Note: the PDK is modified. The flow below ran on IHP SG13G2 with a modified .lib file, in which the cells' delays, pin capacitances and power were randomly rescaled. The results are therefore not those of the original IHP SG13G2. The other PDK files (.lef, .gds, wire RC) are unchanged.

[config.mk]
export PLATFORM = ihp-sg13g2
export DESIGN_NAME = vga_sync_controller
export DESIGN_NICKNAME = d
export VERILOG_FILES = /design/src/rtl/vga_timing_pkg.sv /design/src/rtl/vga_sync_controller_counter.sv /design/src/rtl/vga_sync_controller.sv
export SDC_FILE = /design/constraint.sdc
export NUM_CORES = 1
export LEC_CHECK = 0
export ABC_AREA = 1
export BUFFER_PORTS_ARGS = -buffer_cell sg13g2_buf_2
export CAP_MARGIN = 20
export CORE_MARGIN = 30
export CORE_UTILIZATION = 45
export DETAILED_ROUTE_END_ITERATION = 8
export GPL_TIMING_DRIVEN = 0
export LIB_FILES = /design/modified/sg13g2_stdcell_typ_1p20V_25C.lib
export PLACE_DENSITY = 0.65
export SLEW_MARGIN = 40
export SYNTH_ARGS = -nofsm -noshare
export SYNTH_HDL_FRONTEND = slang
export SYNTH_HIERARCHICAL = 1
export SYNTH_SLANG_ARGS = --single-unit
[constraint.sdc]
create_clock -name Clock -period 4.1 [get_ports Clock]
set_clock_uncertainty 0.2 [all_clocks]
set_input_delay 0.205 -clock Clock [delete_from_list [all_inputs] [get_ports Clock]]
set_output_delay 0.205 -clock Clock [all_outputs]
set_load 0.01 [all_outputs]
[src/rtl/vga_timing_pkg.sv]
// VGA raster timing: default 640x480@60 constants and phase enums
// shared by the sync controller and its counters.
package vga_timing_pkg;

  localparam int CNT_W = 10;

  localparam int DEF_H_ACTIVE = 640;
  localparam int DEF_H_FRONT  = 16;
  localparam int DEF_H_SYNC   = 96;
  localparam int DEF_H_BACK   = 48;
  localparam int DEF_V_ACTIVE = 480;
  localparam int DEF_V_FRONT  = 10;
  localparam int DEF_V_SYNC   = 2;
  localparam int DEF_V_BACK   = 33;

  localparam int DEF_H_TOTAL =
    DEF_H_ACTIVE + DEF_H_FRONT + DEF_H_SYNC + DEF_H_BACK;
  localparam int DEF_V_TOTAL =
    DEF_V_ACTIVE + DEF_V_FRONT + DEF_V_SYNC + DEF_V_BACK;

  typedef enum logic [1:0] {
    H_ACT,
    H_FP,
    H_SYN,
    H_BP
  } h_phase_t;

  typedef enum logic [1:0] {
    V_ACT,
    V_FP,
    V_SYN,
    V_BP
  } v_phase_t;

  function automatic logic sync_level(
    input logic in_sync,
    input logic pol
  );
    return in_sync ? pol : ~pol;
  endfunction

endpackage

[src/rtl/vga_sync_controller_counter.sv]
// Generic up-counter with synchronous Clear, Load and Count;
// priority is Clear > Load > Count.
module counter #(
  parameter int W = 10
) (
  input  logic         Clock,
  input  logic         Clear,
  input  logic         Count,
  input  logic         Load,
  input  logic [W-1:0] D,
  output logic [W-1:0] Q
);

  always_ff @(posedge Clock) begin
    if (Clear)
      Q <= '0;
    else if (Load)
      Q <= D;
    else if (Count)
      Q <= Q + 1'b1;
  end

endmodule

[src/rtl/vga_sync_controller.sv]
// VGA sync sequencer: two raster counters plus H/V phase FSMs
// decoded into sync, blanking, coordinates and a frame pulse.
module vga_sync_controller
  import vga_timing_pkg::*;
#(
  parameter int   H_ACTIVE = DEF_H_ACTIVE,
  parameter int   H_FRONT  = DEF_H_FRONT,
  parameter int   H_SYNC   = DEF_H_SYNC,
  parameter int   H_BACK   = DEF_H_BACK,
  parameter int   V_ACTIVE = DEF_V_ACTIVE,
  parameter int   V_FRONT  = DEF_V_FRONT,
  parameter int   V_SYNC   = DEF_V_SYNC,
  parameter int   V_BACK   = DEF_V_BACK,
  parameter logic SYNC_POL = 1'b0
) (
  input  logic             Clock,
  input  logic             Clear,
  input  logic             PixelEn,
  output logic             HSync,
  output logic             VSync,
  output logic             VideoOn,
  output logic [CNT_W-1:0] X,
  output logic [CNT_W-1:0] Y,
  output logic             FrameStart
);

  localparam int H_TOTAL =
    H_ACTIVE + H_FRONT + H_SYNC + H_BACK;
  localparam int V_TOTAL =
    V_ACTIVE + V_FRONT + V_SYNC + V_BACK;

  // last count of each phase; the FSM leaves the phase there
  localparam logic [CNT_W-1:0] H_ACT_END =
    CNT_W'(H_ACTIVE - 1);
  localparam logic [CNT_W-1:0] H_FP_END =
    CNT_W'(H_ACTIVE + H_FRONT - 1);
  localparam logic [CNT_W-1:0] H_SYN_END =
    CNT_W'(H_ACTIVE + H_FRONT + H_SYNC - 1);
  localparam logic [CNT_W-1:0] H_LAST =
    CNT_W'(H_TOTAL - 1);

  localparam logic [CNT_W-1:0] V_ACT_END =
    CNT_W'(V_ACTIVE - 1);
  localparam logic [CNT_W-1:0] V_FP_END =
    CNT_W'(V_ACTIVE + V_FRONT - 1);
  localparam logic [CNT_W-1:0] V_SYN_END =
    CNT_W'(V_ACTIVE + V_FRONT + V_SYNC - 1);
  localparam logic [CNT_W-1:0] V_LAST =
    CNT_W'(V_TOTAL - 1);

  logic [CNT_W-1:0] h_cnt;
  logic [CNT_W-1:0] v_cnt;
  logic             h_wrap;
  logic             v_wrap;
  logic             v_step;

  h_phase_t h_state, h_next;
  v_phase_t v_state, v_next;

  assign h_wrap = PixelEn & (h_cnt == H_LAST);
  assign v_step = h_wrap;
  assign v_wrap = h_wrap & (v_cnt == V_LAST);

  counter #(.W(CNT_W)) u_h_cnt (
    .Clock (Clock),
    .Clear (Clear),
    .Count (PixelEn),
    .Load  (h_wrap),
    .D     ('0),
    .Q     (h_cnt)
  );

  counter #(.W(CNT_W)) u_v_cnt (
    .Clock (Clock),
    .Clear (Clear),
    .Count (v_step),
    .Load  (v_wrap),
    .D     ('0),
    .Q     (v_cnt)
  );

  always_ff @(posedge Clock) begin
    if (Clear) begin
      h_state <= H_ACT;
      v_state <= V_ACT;
    end else begin
      h_state <= h_next;
      v_state <= v_next;
    end
  end

  always_comb begin
    h_next = h_state;
    if (PixelEn) begin
      unique case (h_state)
        H_ACT: if (h_cnt == H_ACT_END) h_next = H_FP;
        H_FP:  if (h_cnt == H_FP_END)  h_next = H_SYN;
        H_SYN: if (h_cnt == H_SYN_END) h_next = H_BP;
        H_BP:  if (h_cnt == H_LAST)    h_next = H_ACT;
        default: h_next = H_ACT;
      endcase
    end
  end

  // vertical phase moves only on the line-wrap tick
  always_comb begin
    v_next = v_state;
    if (v_step) begin
      unique case (v_state)
        V_ACT: if (v_cnt == V_ACT_END) v_next = V_FP;
        V_FP:  if (v_cnt == V_FP_END)  v_next = V_SYN;
        V_SYN: if (v_cnt == V_SYN_END) v_next = V_BP;
        V_BP:  if (v_cnt == V_LAST)    v_next = V_ACT;
        default: v_next = V_ACT;
      endcase
    end
  end

  always_ff @(posedge Clock) begin
    if (Clear)
      FrameStart <= 1'b0;
    else
      FrameStart <= v_wrap;
  end

  assign HSync   = sync_level(h_state == H_SYN, SYNC_POL);
  assign VSync   = sync_level(v_state == V_SYN, SYNC_POL);
  assign VideoOn = (h_state == H_ACT) & (v_state == V_ACT);
  assign X       = h_cnt;
  assign Y       = v_cnt;

endmodule
[ihp-sg13g2_excerpts/config.mk]
# From ihp-sg13g2/config.mk (excerpt)
# The design's config.mk overrides what is set with ?=.
export DONT_USE_CELLS += \
sg13g2_lgcp_1 \
sg13g2_sighold \
sg13g2_slgcp_1 \
sg13g2_dfrbp_2
export CORE_MARGIN ?= 17.5
export PLACE_DENSITY ?= 0.65
export MIN_ROUTING_LAYER    ?= Metal2
export MAX_ROUTING_LAYER    ?= Metal5
[ihp-sg13g2_excerpts/tech.lef]
# From ihp-sg13g2/lef/sg13g2_tech.lef (excerpt)
LAYER Metal1
  TYPE ROUTING ;
  DIRECTION HORIZONTAL ;
  PITCH 0.42 ;
  WIDTH 0.16 ;
END Metal1
LAYER Metal2
  TYPE ROUTING ;
  DIRECTION VERTICAL ;
  PITCH 0.48 ;
  WIDTH 0.20 ;
END Metal2
LAYER Metal3
  TYPE ROUTING ;
  DIRECTION HORIZONTAL ;
  PITCH 0.42 ;
  WIDTH 0.20 ;
END Metal3
LAYER Metal4
  TYPE ROUTING ;
  DIRECTION VERTICAL ;
  PITCH 0.48 ;
  WIDTH 0.20 ;
END Metal4
LAYER Metal5
  TYPE ROUTING ;
  DIRECTION HORIZONTAL ;
  PITCH 0.42 ;
  WIDTH 0.20 ;
END Metal5
# From ihp-sg13g2/lef/sg13g2_stdcell.lef (excerpt)
SITE CoreSite
  CLASS CORE ;
  SIZE 0.48 BY 3.78 ;
END CoreSite
[ihp-sg13g2_excerpts/setRC.tcl]
# From ihp-sg13g2/setRC.tcl (excerpt)
# kohm/um and pF/um, for estimates until the routed wires are extracted.
set_layer_rc -layer Metal2 -resistance 2.53519E-03 -capacitance 1.69121E-04
set_layer_rc -layer Metal3 -resistance 1.54329E-03 -capacitance 1.82832E-04
set_layer_rc -layer Metal4 -resistance 6.31424E-04 -capacitance 1.66454E-04
set_layer_rc -layer Metal5 -resistance 6.84051E-04 -capacitance 8.57431E-05
set_wire_rc -signal -resistance 2.07259E-03 -capacitance 1.73072E-04
set_wire_rc -clock -resistance 2.48603E-03 -capacitance 1.44812E-04
[ihp-sg13g2_excerpts/modified/cells.lib]
/* modified .lib: these are not the original PDK's values */
/* An excerpt, not the whole library; the values are the modified ones that the flow read. It holds,
   for a selection of cell families, the type with the most instances after synthesis (run 1). Some
   cells of the worst setup path after synthesis (run 1) are included. Some of that path's arcs have
   their delay table, with only the index points near the path's slews and loads. Of an arc's
   conditions, only those that set its delay on the path are kept. The other tables are samples, cut
   to their first index points. Everything else is left out. */
/* /design/modified/sg13g2_stdcell_typ_1p20V_25C.lib (modified) */
library (sg13g2_stdcell_typ_1p20V_25C) {
  delay_model : table_lookup;
  capacitive_load_unit (1,pf);
  leakage_power_unit : "1pW";
  time_unit : "1ns";
  voltage_unit : "1V";
  nom_voltage : 1.2;
  power_lut_template (POWER_7x7ds1) {
    variable_1 : input_transition_time;
    variable_2 : total_output_net_capacitance;
  }
  lu_table_template (TIMING_DELAY_7x7ds1) {
    variable_1 : input_net_transition;
    variable_2 : total_output_net_capacitance;
  }
  power_lut_template (passive_POWER_7x1ds1) {
    variable_1 : input_transition_time;
  }
  cell (sg13g2_a22oi_1) {
    area : 10.8486;
    cell_leakage_power : 163.861;
    pin (Y) {
      direction : "output";
      function : "!((A1*A2)+(B1*B2))";
      timing () {
        related_pin : "B2";
        timing_sense : negative_unate;
        timing_type : combinational;
        when : "(A1 * !A2)";
        cell_rise (TIMING_DELAY_7x7ds1) {
          index_1 ("0.0186, 0.0966, 0.174");
          index_2 ("0.001, 0.0234");
          values ( \
            "0.0708714, 0.262873", \
            "0.111242, 0.314147", \
            "0.13688, 0.363035" \
          );
        }
      }
    }
    pin (A1) {
      direction : "input";
      capacitance : 0.00387951;
      rise_capacitance : 0.00385071;
      fall_capacitance : 0.00390831;
    }
    pin (A2) {
      direction : "input";
      capacitance : 0.00386961;
      rise_capacitance : 0.00393383;
      fall_capacitance : 0.00380541;
    }
    pin (B1) {
      direction : "input";
      capacitance : 0.00379734;
      rise_capacitance : 0.00396881;
      fall_capacitance : 0.00362587;
    }
    pin (B2) {
      direction : "input";
      capacitance : 0.00376924;
      rise_capacitance : 0.00384849;
      fall_capacitance : 0.00369;
    }
  }
  cell (sg13g2_and2_1) {
    area : 9.072;
    cell_leakage_power : 96.327;
    pin (X) {
      direction : "output";
      function : "(A*B)";
    }
    pin (A) {
      direction : "input";
      capacitance : 0.00269511;
      rise_capacitance : 0.00269703;
      fall_capacitance : 0.00269318;
    }
    pin (B) {
      direction : "input";
      capacitance : 0.00268829;
      rise_capacitance : 0.00274487;
      fall_capacitance : 0.0026317;
    }
  }
  cell (sg13g2_and3_1) {
    area : 12.7008;
    pin (X) {
      direction : "output";
      function : "(A*B*C)";
      timing () {
        related_pin : "B";
        timing_sense : positive_unate;
        timing_type : combinational;
        cell_rise (TIMING_DELAY_7x7ds1) {
          index_1 ("0.0186, 0.0966");
          index_2 ("0.001, 0.0234, 0.039");
          values ( \
            "0.105051, 0.185046, 0.231798", \
            "0.137568, 0.218327, 0.265118" \
          );
        }
      }
    }
    pin (A) {
      direction : "input";
      capacitance : 0.00268786;
      rise_capacitance : 0.00268032;
      fall_capacitance : 0.0026954;
    }
    pin (B) {
      direction : "input";
      capacitance : 0.00266527;
      rise_capacitance : 0.00270992;
      fall_capacitance : 0.00262063;
    }
    pin (C) {
      direction : "input";
      capacitance : 0.00267383;
      rise_capacitance : 0.00273121;
      fall_capacitance : 0.00261645;
    }
  }
  cell (sg13g2_buf_1) {
    area : 7.2576;
    cell_leakage_power : 94.8726;
    pin (X) {
      direction : "output";
      function : "A";
      timing () {
        related_pin : "A";
        timing_sense : positive_unate;
        timing_type : combinational;
        cell_rise (TIMING_DELAY_7x7ds1) {
          index_1 ("0.0966, 0.174");
          index_2 ("0.0234, 0.039, 0.0648");
          values ( \
            "0.135797, 0.175516, 0.240868", \
            "0.155409, 0.195052, 0.260514" \
          );
        }
      }
    }
    pin (A) {
      direction : "input";
      capacitance : 0.00305558;
      rise_capacitance : 0.00309519;
      fall_capacitance : 0.00301597;
    }
  }
  cell (sg13g2_dfrbpq_1) {
    area : 48.9888;
    cell_leakage_power : 653.46;
    pin (Q) {
      direction : "output";
      function : "IQ";
      timing () {
        related_pin : "CLK";
        timing_sense : non_unate;
        timing_type : rising_edge;
        cell_rise (TIMING_DELAY_7x7ds1) {
          index_1 ("0.0186, 0.0966");
          index_2 ("0.0234, 0.039");
          values ( \
            "0.1994, 0.238385", \
            "0.233732, 0.272821" \
          );
        }
      }
    }
    pin (CLK) {
      direction : "input";
      capacitance : 0.00254811;
      rise_capacitance : 0.0027318;
      fall_capacitance : 0.00233379;
      internal_power () {
        rise_power (passive_POWER_7x1ds1) {
          index_1 ("0.0186, 0.0966");
          values ( \
            "0.00684902, 0.00660951" \
          );
        }
      }
    }
    pin (D) {
      direction : "input";
      capacitance : 0.00130605;
      rise_capacitance : 0.00129677;
      fall_capacitance : 0.00131534;
    }
    pin (RESET_B) {
      direction : "input";
      capacitance : 0.00467973;
      rise_capacitance : 0.00468886;
      fall_capacitance : 0.00467211;
    }
    ff (IQ,IQN) {
      clear : "RESET_B'";
      clocked_on : "CLK";
      next_state : "D";
    }
  }
  cell (sg13g2_inv_1) {
    area : 5.4432;
    cell_leakage_power : 91.9847;
    pin (Y) {
      direction : "output";
      function : "!(A)";
      timing () {
        related_pin : "A";
        timing_sense : negative_unate;
        timing_type : combinational;
        cell_rise (TIMING_DELAY_7x7ds1) {
          index_1 ("0.0966, 0.174");
          index_2 ("0.0234, 0.039");
          values ( \
            "0.126105, 0.170619", \
            "0.15942, 0.209125" \
          );
        }
      }
      internal_power () {
        related_pin : "A";
        rise_power (POWER_7x7ds1) {
          index_1 ("0.0186, 0.0966, 0.174");
          index_2 ("0.001, 0.0234");
          values ( \
            "0.00118433, 0.00152297", \
            "0.00118398, 0.00133446", \
            "0.00132709, 0.00129102" \
          );
        }
      }
    }
    pin (A) {
      direction : "input";
      capacitance : 0.00355564;
      rise_capacitance : 0.00361981;
      fall_capacitance : 0.00349148;
    }
  }
  cell (sg13g2_nand2_1) {
    area : 7.2576;
    cell_leakage_power : 58.4968;
    pin (Y) {
      direction : "output";
      function : "!(A*B)";
      internal_power () {
        related_pin : "B";
        rise_power (POWER_7x7ds1) {
          index_1 ("0.0186, 0.0966, 0.174");
          index_2 ("0.001, 0.0234");
          values ( \
            "0.00163043, 0.00175375", \
            "0.00150292, 0.00163996", \
            "0.00160016, 0.00158842" \
          );
        }
      }
    }
    pin (A) {
      direction : "input";
      capacitance : 0.00386715;
      rise_capacitance : 0.00392304;
      fall_capacitance : 0.00381125;
    }
    pin (B) {
      direction : "input";
      capacitance : 0.00399068;
      rise_capacitance : 0.00414868;
      fall_capacitance : 0.00383267;
    }
  }
  cell (sg13g2_nand3_1) {
    area : 9.072;
    pin (Y) {
      direction : "output";
      function : "!(A*B*C)";
      timing () {
        related_pin : "A";
        timing_sense : negative_unate;
        timing_type : combinational;
        cell_fall (TIMING_DELAY_7x7ds1) {
          index_1 ("0.0186, 0.0966, 0.174");
          index_2 ("0.001, 0.0234");
          values ( \
            "0.0478833, 0.196465", \
            "0.0756685, 0.236618", \
            "0.0933402, 0.275039" \
          );
        }
      }
    }
    pin (A) {
      direction : "input";
      capacitance : 0.00385889;
      rise_capacitance : 0.00390709;
      fall_capacitance : 0.00381069;
    }
    pin (B) {
      direction : "input";
      capacitance : 0.00403272;
      rise_capacitance : 0.00417398;
      fall_capacitance : 0.00389145;
    }
    pin (C) {
      direction : "input";
      capacitance : 0.00399209;
      rise_capacitance : 0.00415434;
      fall_capacitance : 0.00382984;
    }
  }
  cell (sg13g2_nor2_1) {
    area : 7.2576;
    cell_leakage_power : 82.9235;
    pin (Y) {
      direction : "output";
      function : "!(A+B)";
      timing () {
        related_pin : "A";
        timing_sense : negative_unate;
        timing_type : combinational;
        cell_fall (TIMING_DELAY_7x7ds1) {
          index_1 ("0.0966, 0.174, 0.3294");
          index_2 ("0.0234, 0.039");
          values ( \
            "0.141734, 0.184488", \
            "0.182442, 0.232359", \
            "0.243857, 0.307421" \
          );
        }
      }
    }
    pin (A) {
      direction : "input";
      capacitance : 0.00352719;
      rise_capacitance : 0.00349413;
      fall_capacitance : 0.00356025;
    }
    pin (B) {
      direction : "input";
      capacitance : 0.00338611;
      rise_capacitance : 0.00347161;
      fall_capacitance : 0.00330059;
    }
  }
  cell (sg13g2_o21ai_1) {
    area : 9.072;
    cell_leakage_power : 186.161;
    pin (Y) {
      direction : "output";
      function : "!((A1+A2)*B1)";
      timing () {
        related_pin : "B1";
        timing_sense : negative_unate;
        timing_type : combinational;
        when : "(!A1 * A2)";
        cell_fall (TIMING_DELAY_7x7ds1) {
          index_1 ("0.0186, 0.0966, 0.174");
          index_2 ("0.001, 0.0234");
          values ( \
            "0.0387763, 0.159285", \
            "0.0651747, 0.209429", \
            "0.0791928, 0.252296" \
          );
        }
      }
    }
    pin (A1) {
      direction : "input";
      capacitance : 0.0047876;
      rise_capacitance : 0.00491914;
      fall_capacitance : 0.00465607;
    }
    pin (A2) {
      direction : "input";
      capacitance : 0.00474365;
      rise_capacitance : 0.00500911;
      fall_capacitance : 0.0044782;
    }
    pin (B1) {
      direction : "input";
      capacitance : 0.00455767;
      rise_capacitance : 0.00468546;
      fall_capacitance : 0.00442989;
    }
  }
  cell (sg13g2_tiehi) {
    area : 7.2576;
    cell_leakage_power : 58.6468;
    pin (L_HI) {
      direction : "output";
      function : "1";
    }
  }
  cell (sg13g2_xnor2_1) {
    area : 14.5152;
    cell_leakage_power : 262.935;
    pin (Y) {
      direction : "output";
      function : "!(A^B)";
      timing () {
        related_pin : "A";
        timing_sense : non_unate;
        timing_type : combinational;
        cell_rise (TIMING_DELAY_7x7ds1) {
          index_1 ("0.0186, 0.0966");
          index_2 ("0.001, 0.0234");
          values ( \
            "0.0712589, 0.244204", \
            "0.107339, 0.286344" \
          );
        }
      }
    }
    pin (A) {
      direction : "input";
      capacitance : 0.00624019;
      rise_capacitance : 0.00627703;
      fall_capacitance : 0.00620335;
    }
    pin (B) {
      direction : "input";
      capacitance : 0.00564802;
      rise_capacitance : 0.00567167;
      fall_capacitance : 0.00562438;
    }
  }
}
Results with the modified .lib:
=== Cells and area after synthesis (run 1), for the excerpt's cell types ===
{| class="wikitable"
|+ Cells by type
! cell type !! count !! area of all instances (µm²)
|-
| nand2_1 || 48 || 348.4
|-
| inv_1 || 41 || 223.2
|-
| dfrbpq_1 || 25 || 1224.7
|-
| nand3_1 || 24 || 217.7
|-
| nor2_1 || 19 || 137.9
|-
| a22oi_1 || 16 || 173.6
|-
| o21ai_1 || 9 || 81.6
|-
| xnor2_1 || 4 || 58.1
|-
| tiehi || 3 || 21.8
|-
| and2_1 || 2 || 18.1
|-
| buf_1 || 2 || 14.5
|-
| and3_1 || 1 || 12.7
|-
| types not in the excerpt (14) || 78 || 807.4
|-
| all cells || 272 || 3339.7
|}

=== Cell delays on the worst setup path before layout (run 1) ===
No wires, ideal clock.

* Path type: reg-to-reg
* Clock arrival at the launching flip-flop: 0.0000 ns

{| class="wikitable"
|+ Arcs
! cell type !! pins !! edges !! slew at the input (ns) !! output load (pF) !! arc delay (ns) !! arrival at the output (ns)
|-
| dfrbpq_1 || CLK->Q || rise->rise || 0.0000 || 0.0352 || 0.2207 || 0.2207
|-
| inv_2 || A->Y || rise->fall || 0.1353 || 0.0101 || 0.0571 || 0.2778
|-
| nor2_2 || B->Y || fall->rise || 0.0404 || 0.0096 || 0.0743 || 0.3521
|-
| and3_1 || B->X || rise->rise || 0.0744 || 0.0039 || 0.1388 || 0.4908
|-
| nand3_1 || A->Y || rise->fall || 0.0384 || 0.0134 || 0.1387 || 0.6296
|-
| inv_1 || A->Y || fall->rise || 0.1472 || 0.0271 || 0.1593 || 0.7889
|-
| buf_1 || A->X || rise->rise || 0.1341 || 0.0411 || 0.1902 || 0.9791
|-
| nor2_1 || A->Y || rise->fall || 0.1595 || 0.0293 || 0.1933 || 1.1724
|-
| a22oi_1 || B2->Y || fall->rise || 0.1435 || 0.0047 || 0.1625 || 1.3348
|-
| o21ai_1 || B1->Y || rise->fall || 0.1313 || 0.0038 || 0.0912 || 1.4260
|-
| nand2_1 || A->Y || fall->rise || 0.0690 || 0.0036 || 0.0495 || 1.4756
|-
| inv_1 || A->Y || rise->fall || 0.0394 || 0.0013 || 0.0257 || 1.5013
|}

* Data arrival time: 1.5013 ns
* Data required time: 3.7956 ns
* Setup slack: 2.2944 ns

Results with the modified .lib:
==> flow_metrics.tcl, run 1 <==
set metrics [dict create \
    status "completed" \
    switchingPower_w 0.0000746 \
    setup_tns_ps 0 \
    cts_buffers 5 \
    grt_max_degree 9 \
    multi_input_area_um2 1810 \
    hold_class "input port to register" \
    max_freq_mhz 437 \
    critPathRequiredTime_ps 3990 \
    via_per_inst 5.13 \
    die-area_um2 21400 \
    cts-root-buf "buf_4" \
    drt_iter0_drc 132 \
    yosysTopAreaCell "dfrbpq_1" \
    drt-total-wl_um 6610 \
    gr-total-overflow 0 \
    rrSetupSlack_ps 1810 \
    regArea_um2 1220 \
    cp_data_arrival_time_ps 2170 \
    max-slew-margin-rel_pct 80.5 \
    fin_crit_sh_pct 55.8 \
    cts.reportedPaths.clkPinSlew_ps 50 \
    first_pass_iters 6 \
    critPathKind "register to register" \
    synth_mux_area_share_pct 0 \
    finalMaxSlewViolations 0 \
    post-cts-setup-buffers 0 \
    fin_crit_ps 2290 \
    grt_pass1_wl_um 10500 \
    worstSkewPairLatency_ps 180 \
    p_leak_nw 213 \
    power.share.combinational_pct 5.0 \
    post_synth_num_cell_types 26 \
    initial_core_util_pct 47.0 \
    vias 1805 \
    holdBufCountCts 0 \
    synth-seq-area-share_pct 36.7 \
    h-tree-depth 2 \
    die_h_um 146 \
    startpoint_type "register" \
    maxCapViolCount 0 \
    p_per_area_nw_per_um2 79.9 \
    final_layout_size_suffix_gt1_share_pct 18.5 \
    power_w 0.000320 \
    synth_comb_area_leader "simple AND/OR/NAND/NOR gates" \
    rr_endpoint "u_h_cnt/Q[4]$_SDFFE_PP0P_" \
    clock_sinks 25 \
    post_cts_resized 0 \
    yosys.area_share.simple_pct 40.6 \
    dpl.cell_count 344 \
    drv_fanout 0 \
    clockPowerShare_pct 30.5 \
    wl_per_cell_um 18.8 \
    antenna_found_initial 0 \
    netlist_area_um2 3340 \
    hold_start "PixelEn" \
    hold_viol 0 \
    fillers 408 \
    worstMarginPinSlew_ps 490 \
    seqPwrFrac_pct 64.5 \
    holdPathEnd "u_h_cnt/Q[0]$_SDFFE_PP0P_" \
    drc 0 \
    hold_depth 3 \
    top_level_ports 27 \
    path_max_fanout 8 \
    die_w_um 146 \
    first_global_vias 1728 \
    ant_nets 0 \
    synthTopCellsByArea "dfrbpq_1 37%, nand2_1 10%, inv_1 6.7%, nand3_1 6.5%, a22oi_1 5.2%" \
    synthXorXnorAreaFrac_pct 1.74 \
    syn_area_per_cell_um2 12.3 \
    r2r_start "u_h_cnt/Q[4]$_SDFFE_PP0P_" \
    reg2regPathDepth 12 \
    area_delta_synth_final_pct 19.9 \
    setup_viol 0 \
    netlist_instances 272 \
    swShare_pct 23.3 \
    post-route-util_pct 56.4 \
    crit_path_end_kind "register" \
    nWellTaps 0 \
    yosysWarnings 5 \
    track_usage_pct 4.18 \
    instances_no_fill 352 \
    grt_setup_unrepaired "false" \
    dpl.hpwl_um 5200 \
    tritoncts "done" \
    p_int_w 0.000245 \
    ir_drop_uv 584 \
    fp.coreArea_um2 7110 \
    gp_congestion 0.500 \
    ys_ff_latch 25 \
    num-nets-final 354 \
    synth-compound-area-share_pct 11.8 \
    cts_buffer_depth 2 \
    n_antenna_cell 0 \
    portBuffers 26 \
    synth_top_area_share_pct 36.7 \
    rows 22 \
]
==> metrics by stage <==
step	hold WS (ps)	setup WS, ps	instance area, um^2
after CTS	103	1810	4000
after floorplan	60.3	2290	3640
final	113	1810	4000
after global placement	176	1940	3870
after detailed placement	182	1830	3910
after global routing	112	1640	4000
==> critical path, cell delays in order (launching register included) <==
cell and delay [ps]:
dfrbpq_1 240, inv_2 60, nor2_2 90, and3_1 150
nand3_1 200, inv_1 210, buf_1 150, buf_1 200
nor2_1 270, a22oi_1 210, o21ai_1 110, nand2_1 60
inv_1 30
==> cell usage in the layout, fill, tap and decap left out, types with 5 or more instances in the layout <==
cell and n:
nor2_1 19, nand2_2 9, buf_2 26, nand2b_1 6, o21ai_1 9, a21oi_1 14, buf_1 10, nor2_2 10
nor2b_2 7, tielo 20, nand3_1 24, tiehi 25, nand2_1 48, inv_1 41, nor3_1 6, nor2b_1 8
a22oi_1 16, buf_4 5, dfrbpq_1 25
==> worst max path at each step <==
stage,from,endpoint,slack (ps),depth (start not counted)
floorplan,u_h_cnt/Q[4]$_SDFFE_PP0P_,u_h_cnt/Q[4]$_SDFFE_PP0P_,2290,11
detailed placement,u_h_cnt/Q[4]$_SDFFE_PP0P_,u_h_cnt/Q[4]$_SDFFE_PP0P_,1830,12
global placement,u_h_cnt/Q[4]$_SDFFE_PP0P_,u_h_cnt/Q[4]$_SDFFE_PP0P_,1940,11
global route,u_h_cnt/Q[4]$_SDFFE_PP0P_,u_h_cnt/Q[4]$_SDFFE_PP0P_,1640,12
finish,u_h_cnt/Q[4]$_SDFFE_PP0P_,u_h_cnt/Q[4]$_SDFFE_PP0P_,1810,12
CTS,u_h_cnt/Q[4]$_SDFFE_PP0P_,u_h_cnt/Q[4]$_SDFFE_PP0P_,1810,12
==> kinds of logic after synthesis <==
group | count (synthesis)
and+or+nand+nor | 151
buffers and inverters | 48
AOI/OAI and AO/OA | 40
DFF | 25
xor gates and xnor gates | 4
other | 4
==> layout make-up <==
| type | instances | area share, % |
|---|---|---|
| multi-input combinational | 195 | 45.2 |
| sequential | 25 | 30.6 |
| timing repair buffer | 31 | 6.80 |
| inverter | 46 | 6.57 |
| clock buffer | 8 | 2.36 |
| tie | 45 | 8.16 |
| buffer | 2 | 0.362 |
==> state kept, by name (all words and copies together), names as in the netlist <==
register and count:
v_state 2, FrameStart 1, u_h_cnt/Q 10, u_v_cnt/Q 10, h_state 2
==> power by group through the flow <==
stage                     Clock [W]  Sequential (W)  Combinational [W]
after floorplan                   0        0.000209         0.00000975
after global placement            0        0.000209          0.0000151
after detailed placement          0        0.000209          0.0000155
after CTS                  0.000100        0.000206          0.0000155
after global routing       0.000109        0.000206          0.0000182
final                     0.0000977        0.000206          0.0000160
==> synth_stat cells <==
library cell	number
nand2_1	48
inv_1	41
dfrbpq_1	25
nand3_1	24
nor2_1	19
a22oi_1	16
a21oi_1	14
nor2_2	10
nand2_2	9
o21ai_1	9
nor2b_1	8
nor2b_2	7
nand2b_1	6
nor3_1	6
inv_2	4
nand3b_1	4
nand4_1	4
xnor2_1	4
nor3_2	3
tiehi	3
and2_1	2
buf_1	2
a21o_1	1
and3_1	1
inv_4	1
tielo	1
==> layer usage <==
metal / share of wire, % / track usage [%] / routed length (um)
Metal5: 0 / 0 / 0
Metal4: 1.7 / 0 / 110
Metal3: 41 / 6.25 / 2720
Metal2: 57 / 11.0 / 3780
(Power assumes the default switching activity.)
==> run 2: changes to the inputs <==
- clock period: 4.1 -> 2.15 ns (I/O delays scaled with it)
Results with the modified .lib:
==> run 2 against run 1 <==
Net effect: critical path depth is 1 higher; largest power group unchanged; non-clock buffer count rose by 3; sequential share of layout area down 0.34 points; critical endpoint unchanged; highest routed layer unchanged.
==> flow_metrics.tcl, run 2 (synthesis gave the netlist of run 1 again) <==
set metrics [dict create \
    switchingPower_w 0.000142 \
    crit_chain "inv_2, nor2_2, and3_1, nand3_1, buf_4, inv_2, buf_1, buf_1, nor2_2, a22oi_1, o21ai_1, nand2_1, inv_1" \
    via_per_inst 5.09 \
    final_cell_mix "48 x nand2_1, 40 x inv_1, 26 x buf_2" \
    grt_pass1_wl_um 10500 \
    die_h_um 146 \
    crit_family "buffers and inverters" \
    power.share.combinational_pct 5.0 \
    area_delta_synth_final_pct 21.2 \
    nWellTaps 0 \
    first_global_vias 1728 \
    finalMaxSlewViolations 0 \
    reg_top3 "u_h_cnt/Q: 10 flops, u_v_cnt/Q: 10 flops" \
    track_usage_pct 4.18 \
    fin_ws_ps 142 \
    post-place-ws_ps -124 \
    gp_congestion 0.500 \
    final_layout_size_suffix_gt1_share_pct 19.7 \
    status "completed" \
    drt_iter0_drc 144 \
    worstMarginPinSlew_ps 264 \
    critPathKind "register to register" \
    die_w_um 146 \
    ir_drop_uv 1090 \
    vias 1808 \
    p_leak_nw 211 \
    multi_input_area_um2 1820 \
    wl_per_cell_um 18.8 \
    hold_class "input port to register" \
    first_pass_iters 4 \
    num-nets-final 357 \
    power_w 0.000610 \
    crit_buf_inv 6 \
    fillers 406 \
    dpl.hpwl_um 5200 \
    top_level_ports 27 \
    metal2_length_um 3830 \
    clockPowerShare_pct 30.4 \
    drt-total-wl_um 6660 \
    drc 0 \
    cts-root-buf "buf_4" \
    final_common_cell "nand2_1" \
    cts_buffers 5 \
    critPathRequiredTime_ps 2040 \
    fin_crit_sh_pct 93.4 \
    regArea_um2 1220 \
    max-slew-margin-rel_pct 89.5 \
    wl_metal3_um 2750 \
    portBuffers 26 \
    p_per_area_nw_per_um2 151 \
    cts_buffer_depth 2 \
    p_int_w 0.000468 \
    critPathSlowestCell "dfrbpq_1" \
    rows 22 \
    gr-total-overflow 0 \
    seqPwrFrac_pct 64.6 \
    swShare_pct 23.2 \
    wl_metal4_um 82 \
    initial_core_util_pct 47.0 \
    fp.coreArea_um2 7110 \
    h-tree-depth 2 \
    cpPeakStageDelay_ps 240 \
    ant_nets 0 \
    fin_crit_ps 2010 \
    antenna_found_initial 0 \
    cts.reportedPaths.clkPinSlew_ps 50 \
    n_antenna_cell 0 \
    tritoncts "done" \
    startpoint_type "register" \
    max_freq_mhz 498 \
    drv_fanout 0 \
    grt_max_degree 9 \
    die-area_um2 21400 \
    path_max_fanout 8 \
    setup_viol 0 \
    worstSkewPairLatency_ps 180 \
    hold_viol 0 \
    clock_sinks 25 \
    holdBufCountCts 0 \
    maxCapViolCount 0 \
    crit_path_end_kind "register" \
    cp_data_arrival_time_ps 1900 \
]
-- run 2: what timing repair did --
item	in CTS	in global routing
pin swaps	0	1
gates cloned	0	0
setup buffers	0	3
setup endpoints to repair	9	16
resized for setup	1	2
-- run 2: metal layers --
metal | vias up | part of all wire, % | track usage [%]
Metal3 | 15 | 41 | 6.25
Metal4 | 0 | 1.2 | 0
Metal2 | 768 | 57 | 11.0
Metal1 | 1025 | - | -
Metal5 | - | 0 | 0
-- run 2: cell type report --
type | count | area share (%)
Multi-Input combinational cell | 195 | 44.8
Sequential cell | 25 | 30.2
Clock buffer | 8 | 2.33
Tie cell | 45 | 8.06
Inverter | 46 | 6.54
Buffer | 2 | 0.358
Timing Repair Buffer | 34 | 7.62
-- run 2: path summary, 6_finish.rpt --
| path | start | end | slack (ps) | cells after the start |
|---|---|---|---|---|
| max | u_h_cnt/Q[4]$_SDFFE_PP0P_ | u_h_cnt/Q[4]$_SDFFE_PP0P_ | 140 | 13 |
| min | PixelEn | u_h_cnt/Q[0]$_SDFFE_PP0P_ | 20 | 3 |
| max reg2reg | u_h_cnt/Q[4]$_SDFFE_PP0P_ | u_h_cnt/Q[4]$_SDFFE_PP0P_ | 140 | 13 |
| min reg2reg | u_h_cnt/Q[1]$_SDFFE_PP0P_ | u_h_cnt/Q[1]$_SDFFE_PP0P_ | 190 | 2 |
-- run 2: worst register-to-register path, stage delays in order, from the launching register on --
cell	delay [ps]
dfrbpq_1	240
inv_2	70
nor2_2	90
and3_1	150
nand3_1	90
buf_4	100
inv_2	80
buf_1	120
buf_1	210
nor2_2	200
a22oi_1	190
o21ai_1	110
nand2_1	50
inv_1	30
-- run 2: stage by stage --
step / instances / setup TNS, ps / util [%] / hold WS [ps] / area, um^2
floorplan: 313 / 0 / - / -37.2 / 3640
global placement: 339 / -14.4 / 54.5 / 121 / 3870
CTS: 352 / -96.2 / 56.4 / 10.8 / 4010
global route: 355 / -20.6 / 57.0 / 20.1 / 4050
detailed placement: 344 / -507 / 55.0 / 126 / 3910
finish: 355 / 0 / 57.0 / 17.3 / 4050
-- run 2: power groups by stage --
stage	sequential [W]	clock [W]	combinational, W
2_1_floorplan	0.000399	0	0.0000186
3_3_place_gp	0.000399	0	0.0000288
3_5_place_dp	0.000399	0	0.0000296
4_1_cts	0.000393	0.000192	0.0000298
5_1_grt	0.000393	0.000208	0.0000349
6_report	0.000394	0.000185	0.0000305
==> run 3: changes to the inputs <==
- CORE_ASPECT_RATIO: not set -> 0.75
Results with the modified .lib:
==> run 3 against run 2 <==
Net effect: wire length up 4.6%; global-route usage up 0.31 points; utilization up 0.23 points; flip-flop and latch count unchanged; count of clock-buffer cells in the layout unchanged; critical path depth unchanged; critical endpoint is now u_v_cnt/Q[9]$_SDFFE_PP0P_; cell area up 0.36%; highest routed layer is now Metal5; fmax down 0.35%; die area up 0.50%.
==> flow_metrics.tcl, run 3 (synthesis gave the netlist of run 1 again) <==
set metrics [dict create \
    cts_buffers 5 \
    p_per_area_nw_per_um2 151 \
    h-tree-depth 2 \
    track_usage_pct 4.49 \
    grt_pass1_wl_um 11200 \
    path_max_fanout 8 \
    hold_viol 0 \
    num-nets-final 358 \
    critPathRequiredTime_ps 2040 \
    drt_iter0_drc 83 \
    post-route-util_pct 57.2 \
    area_delta_synth_final_pct 21.7 \
    cts.reportedPaths.clkPinSlew_ps 40 \
    p_leak_nw 202 \
    antenna_found_initial 0 \
    tritoncts "done" \
    n_antenna_cell 0 \
    final_common_cell "nand2_1" \
    nWellTaps 0 \
    gr-total-overflow 0 \
    die_w_um 159 \
    cp_data_arrival_time_ps 1900 \
    via_per_inst 5.15 \
    initial_core_util_pct 47.0 \
    fin_crit_ps 2020 \
    startpoint_type "register" \
    top_level_ports 27 \
    maxCapViolCount 0 \
    reg_top3 "u_h_cnt/Q: 10 flops, u_v_cnt/Q: 10 flops" \
    critPathKind "register to register" \
    portBuffers 26 \
    clock_sinks 25 \
    rrSetupSlack_ps 130 \
    crit_chain "inv_2, nor2_2, and3_1, nand3_1, buf_4, nor2_1, buf_1, buf_1, nor2_2, buf_4, a22oi_1, nor2b_1, nor2b_1" \
    r2r_start "u_h_cnt/Q[4]$_SDFFE_PP0P_" \
    max_freq_mhz 496 \
    holdPathEnd "u_h_cnt/Q[0]$_SDFFE_PP0P_" \
    max-slew-margin-rel_pct 89.8 \
    dpl.hpwl_um 5390 \
    ant_nets 0 \
    drt-total-wl_um 6970 \
    cts_buffer_depth 2 \
    wl_per_cell_um 19.6 \
    worstMarginPinSlew_ps 255 \
    multi_input_area_um2 1820 \
    cpPeakStageDelay_ps 240 \
    critPathSlowestCell "dfrbpq_1" \
    fp.coreArea_um2 7100 \
    regArea_um2 1220 \
    die_h_um 135 \
    die-area_um2 21500 \
    gp_congestion 0.494 \
    hold_class "input port to register" \
    setup_tns_ps 0 \
    fin_crit_sh_pct 93.7 \
    worstSkewPairLatency_ps 190 \
    status "completed" \
    rr_endpoint "u_v_cnt/Q[9]$_SDFFE_PP0P_" \
    hold_depth 3 \
    grt_max_degree 9 \
    first_pass_iters 4 \
    drv_fanout 0 \
    final_layout_size_suffix_gt1_share_pct 19.9 \
    setup_viol 0 \
    finalMaxSlewViolations 0 \
    vias 1834 \
    fillers 425 \
    cts-root-buf "buf_4" \
    crit_path_end_kind "register" \
    reg2regPathDepth 13 \
    hold_start "PixelEn" \
    final_cell_mix "48 x nand2_1, 40 x inv_1, 26 x buf_2" \
    first_global_vias 1910 \
    rows 19 \
    ir_drop_uv 3040 \
    drc 0 \
]
## run 3: worst max-delay path by stage
stage               cells after the start                        end                      start  slack [ps]
floorplan                              11  u_h_cnt/Q[4]$_SDFFE_PP0P_  u_h_cnt/Q[4]$_SDFFE_PP0P_         340
global placement                       11  u_h_cnt/Q[4]$_SDFFE_PP0P_  u_h_cnt/Q[4]$_SDFFE_PP0P_         -50
detailed placement                     11  u_h_cnt/Q[9]$_SDFFE_PP0P_  u_h_cnt/Q[4]$_SDFFE_PP0P_        -140
CTS                                    11  u_h_cnt/Q[9]$_SDFFE_PP0P_  u_h_cnt/Q[4]$_SDFFE_PP0P_           5
global route                           13  u_v_cnt/Q[9]$_SDFFE_PP0P_  u_h_cnt/Q[4]$_SDFFE_PP0P_         -20
finish                                 13  u_v_cnt/Q[9]$_SDFFE_PP0P_  u_h_cnt/Q[4]$_SDFFE_PP0P_         130
## run 3: metal layers
| layer | vias to the layer above | wire (um) | track usage (%) |
|---|---|---|---|
| Metal4 | 2 | 97 | 0 |
| Metal1 | 1016 | - | - |
| Metal5 | - | 5 | 0 |
| Metal2 | 780 | 3580 | 10.5 |
| Metal3 | 36 | 3290 | 7.77 |
## run 3: per-stage QoR
stage | hold slack, ps | std cells | total power, W | instance area [um^2] | setup WS [ps]
finish | 15.9 | 356 | 0.000613 | 4060 | 134
global route | 4.80 | 356 | 0.000643 | 4060 | -18.9
CTS | 12.0 | 352 | 0.000619 | 4010 | 4.55
detailed placement | 119 | 344 | 0.000429 | 3910 | -136
global placement | 126 | 339 | 0.000428 | 3870 | -46.3
floorplan | -37.2 | 313 | 0.000417 | 3640 | 344
## run 3: final cells by class
cell class / count / area share (%)
Multi-Input combinational cell: 195 / 44.7
Sequential cell: 25 / 30.1
Tie cell: 45 / 8.04
Timing Repair Buffer: 35 / 7.95
Inverter: 46 / 6.52
Clock buffer: 8 / 2.32
Buffer: 2 / 0.357
## run 3: repair_timing
item,in CTS,in global routing
setup endpoints to repair,12,16
hold buffers,0,0
hold endpoints to repair,0,0
pin swaps,1,2
gates resized for setup,3,0
setup buffers,0,4
## run 3: worst max-delay path: cells and delay by family, from the launching register on
| family | cells | cell delay, ps |
|---|---|---|
| AOI/OAI and AO/OA | 1 | 110 |
| DFF | 1 | 240 |
| buffers and inverters | 5 | 610 |
| and+or+nand+nor | 7 | 730 |
## run 3: power by group
part           internal, W  switching (W)  total [W]
Combinational   0.00000662      0.0000255  0.0000321
Sequential        0.000390     0.00000311   0.000394
Clock            0.0000713       0.000116   0.000188
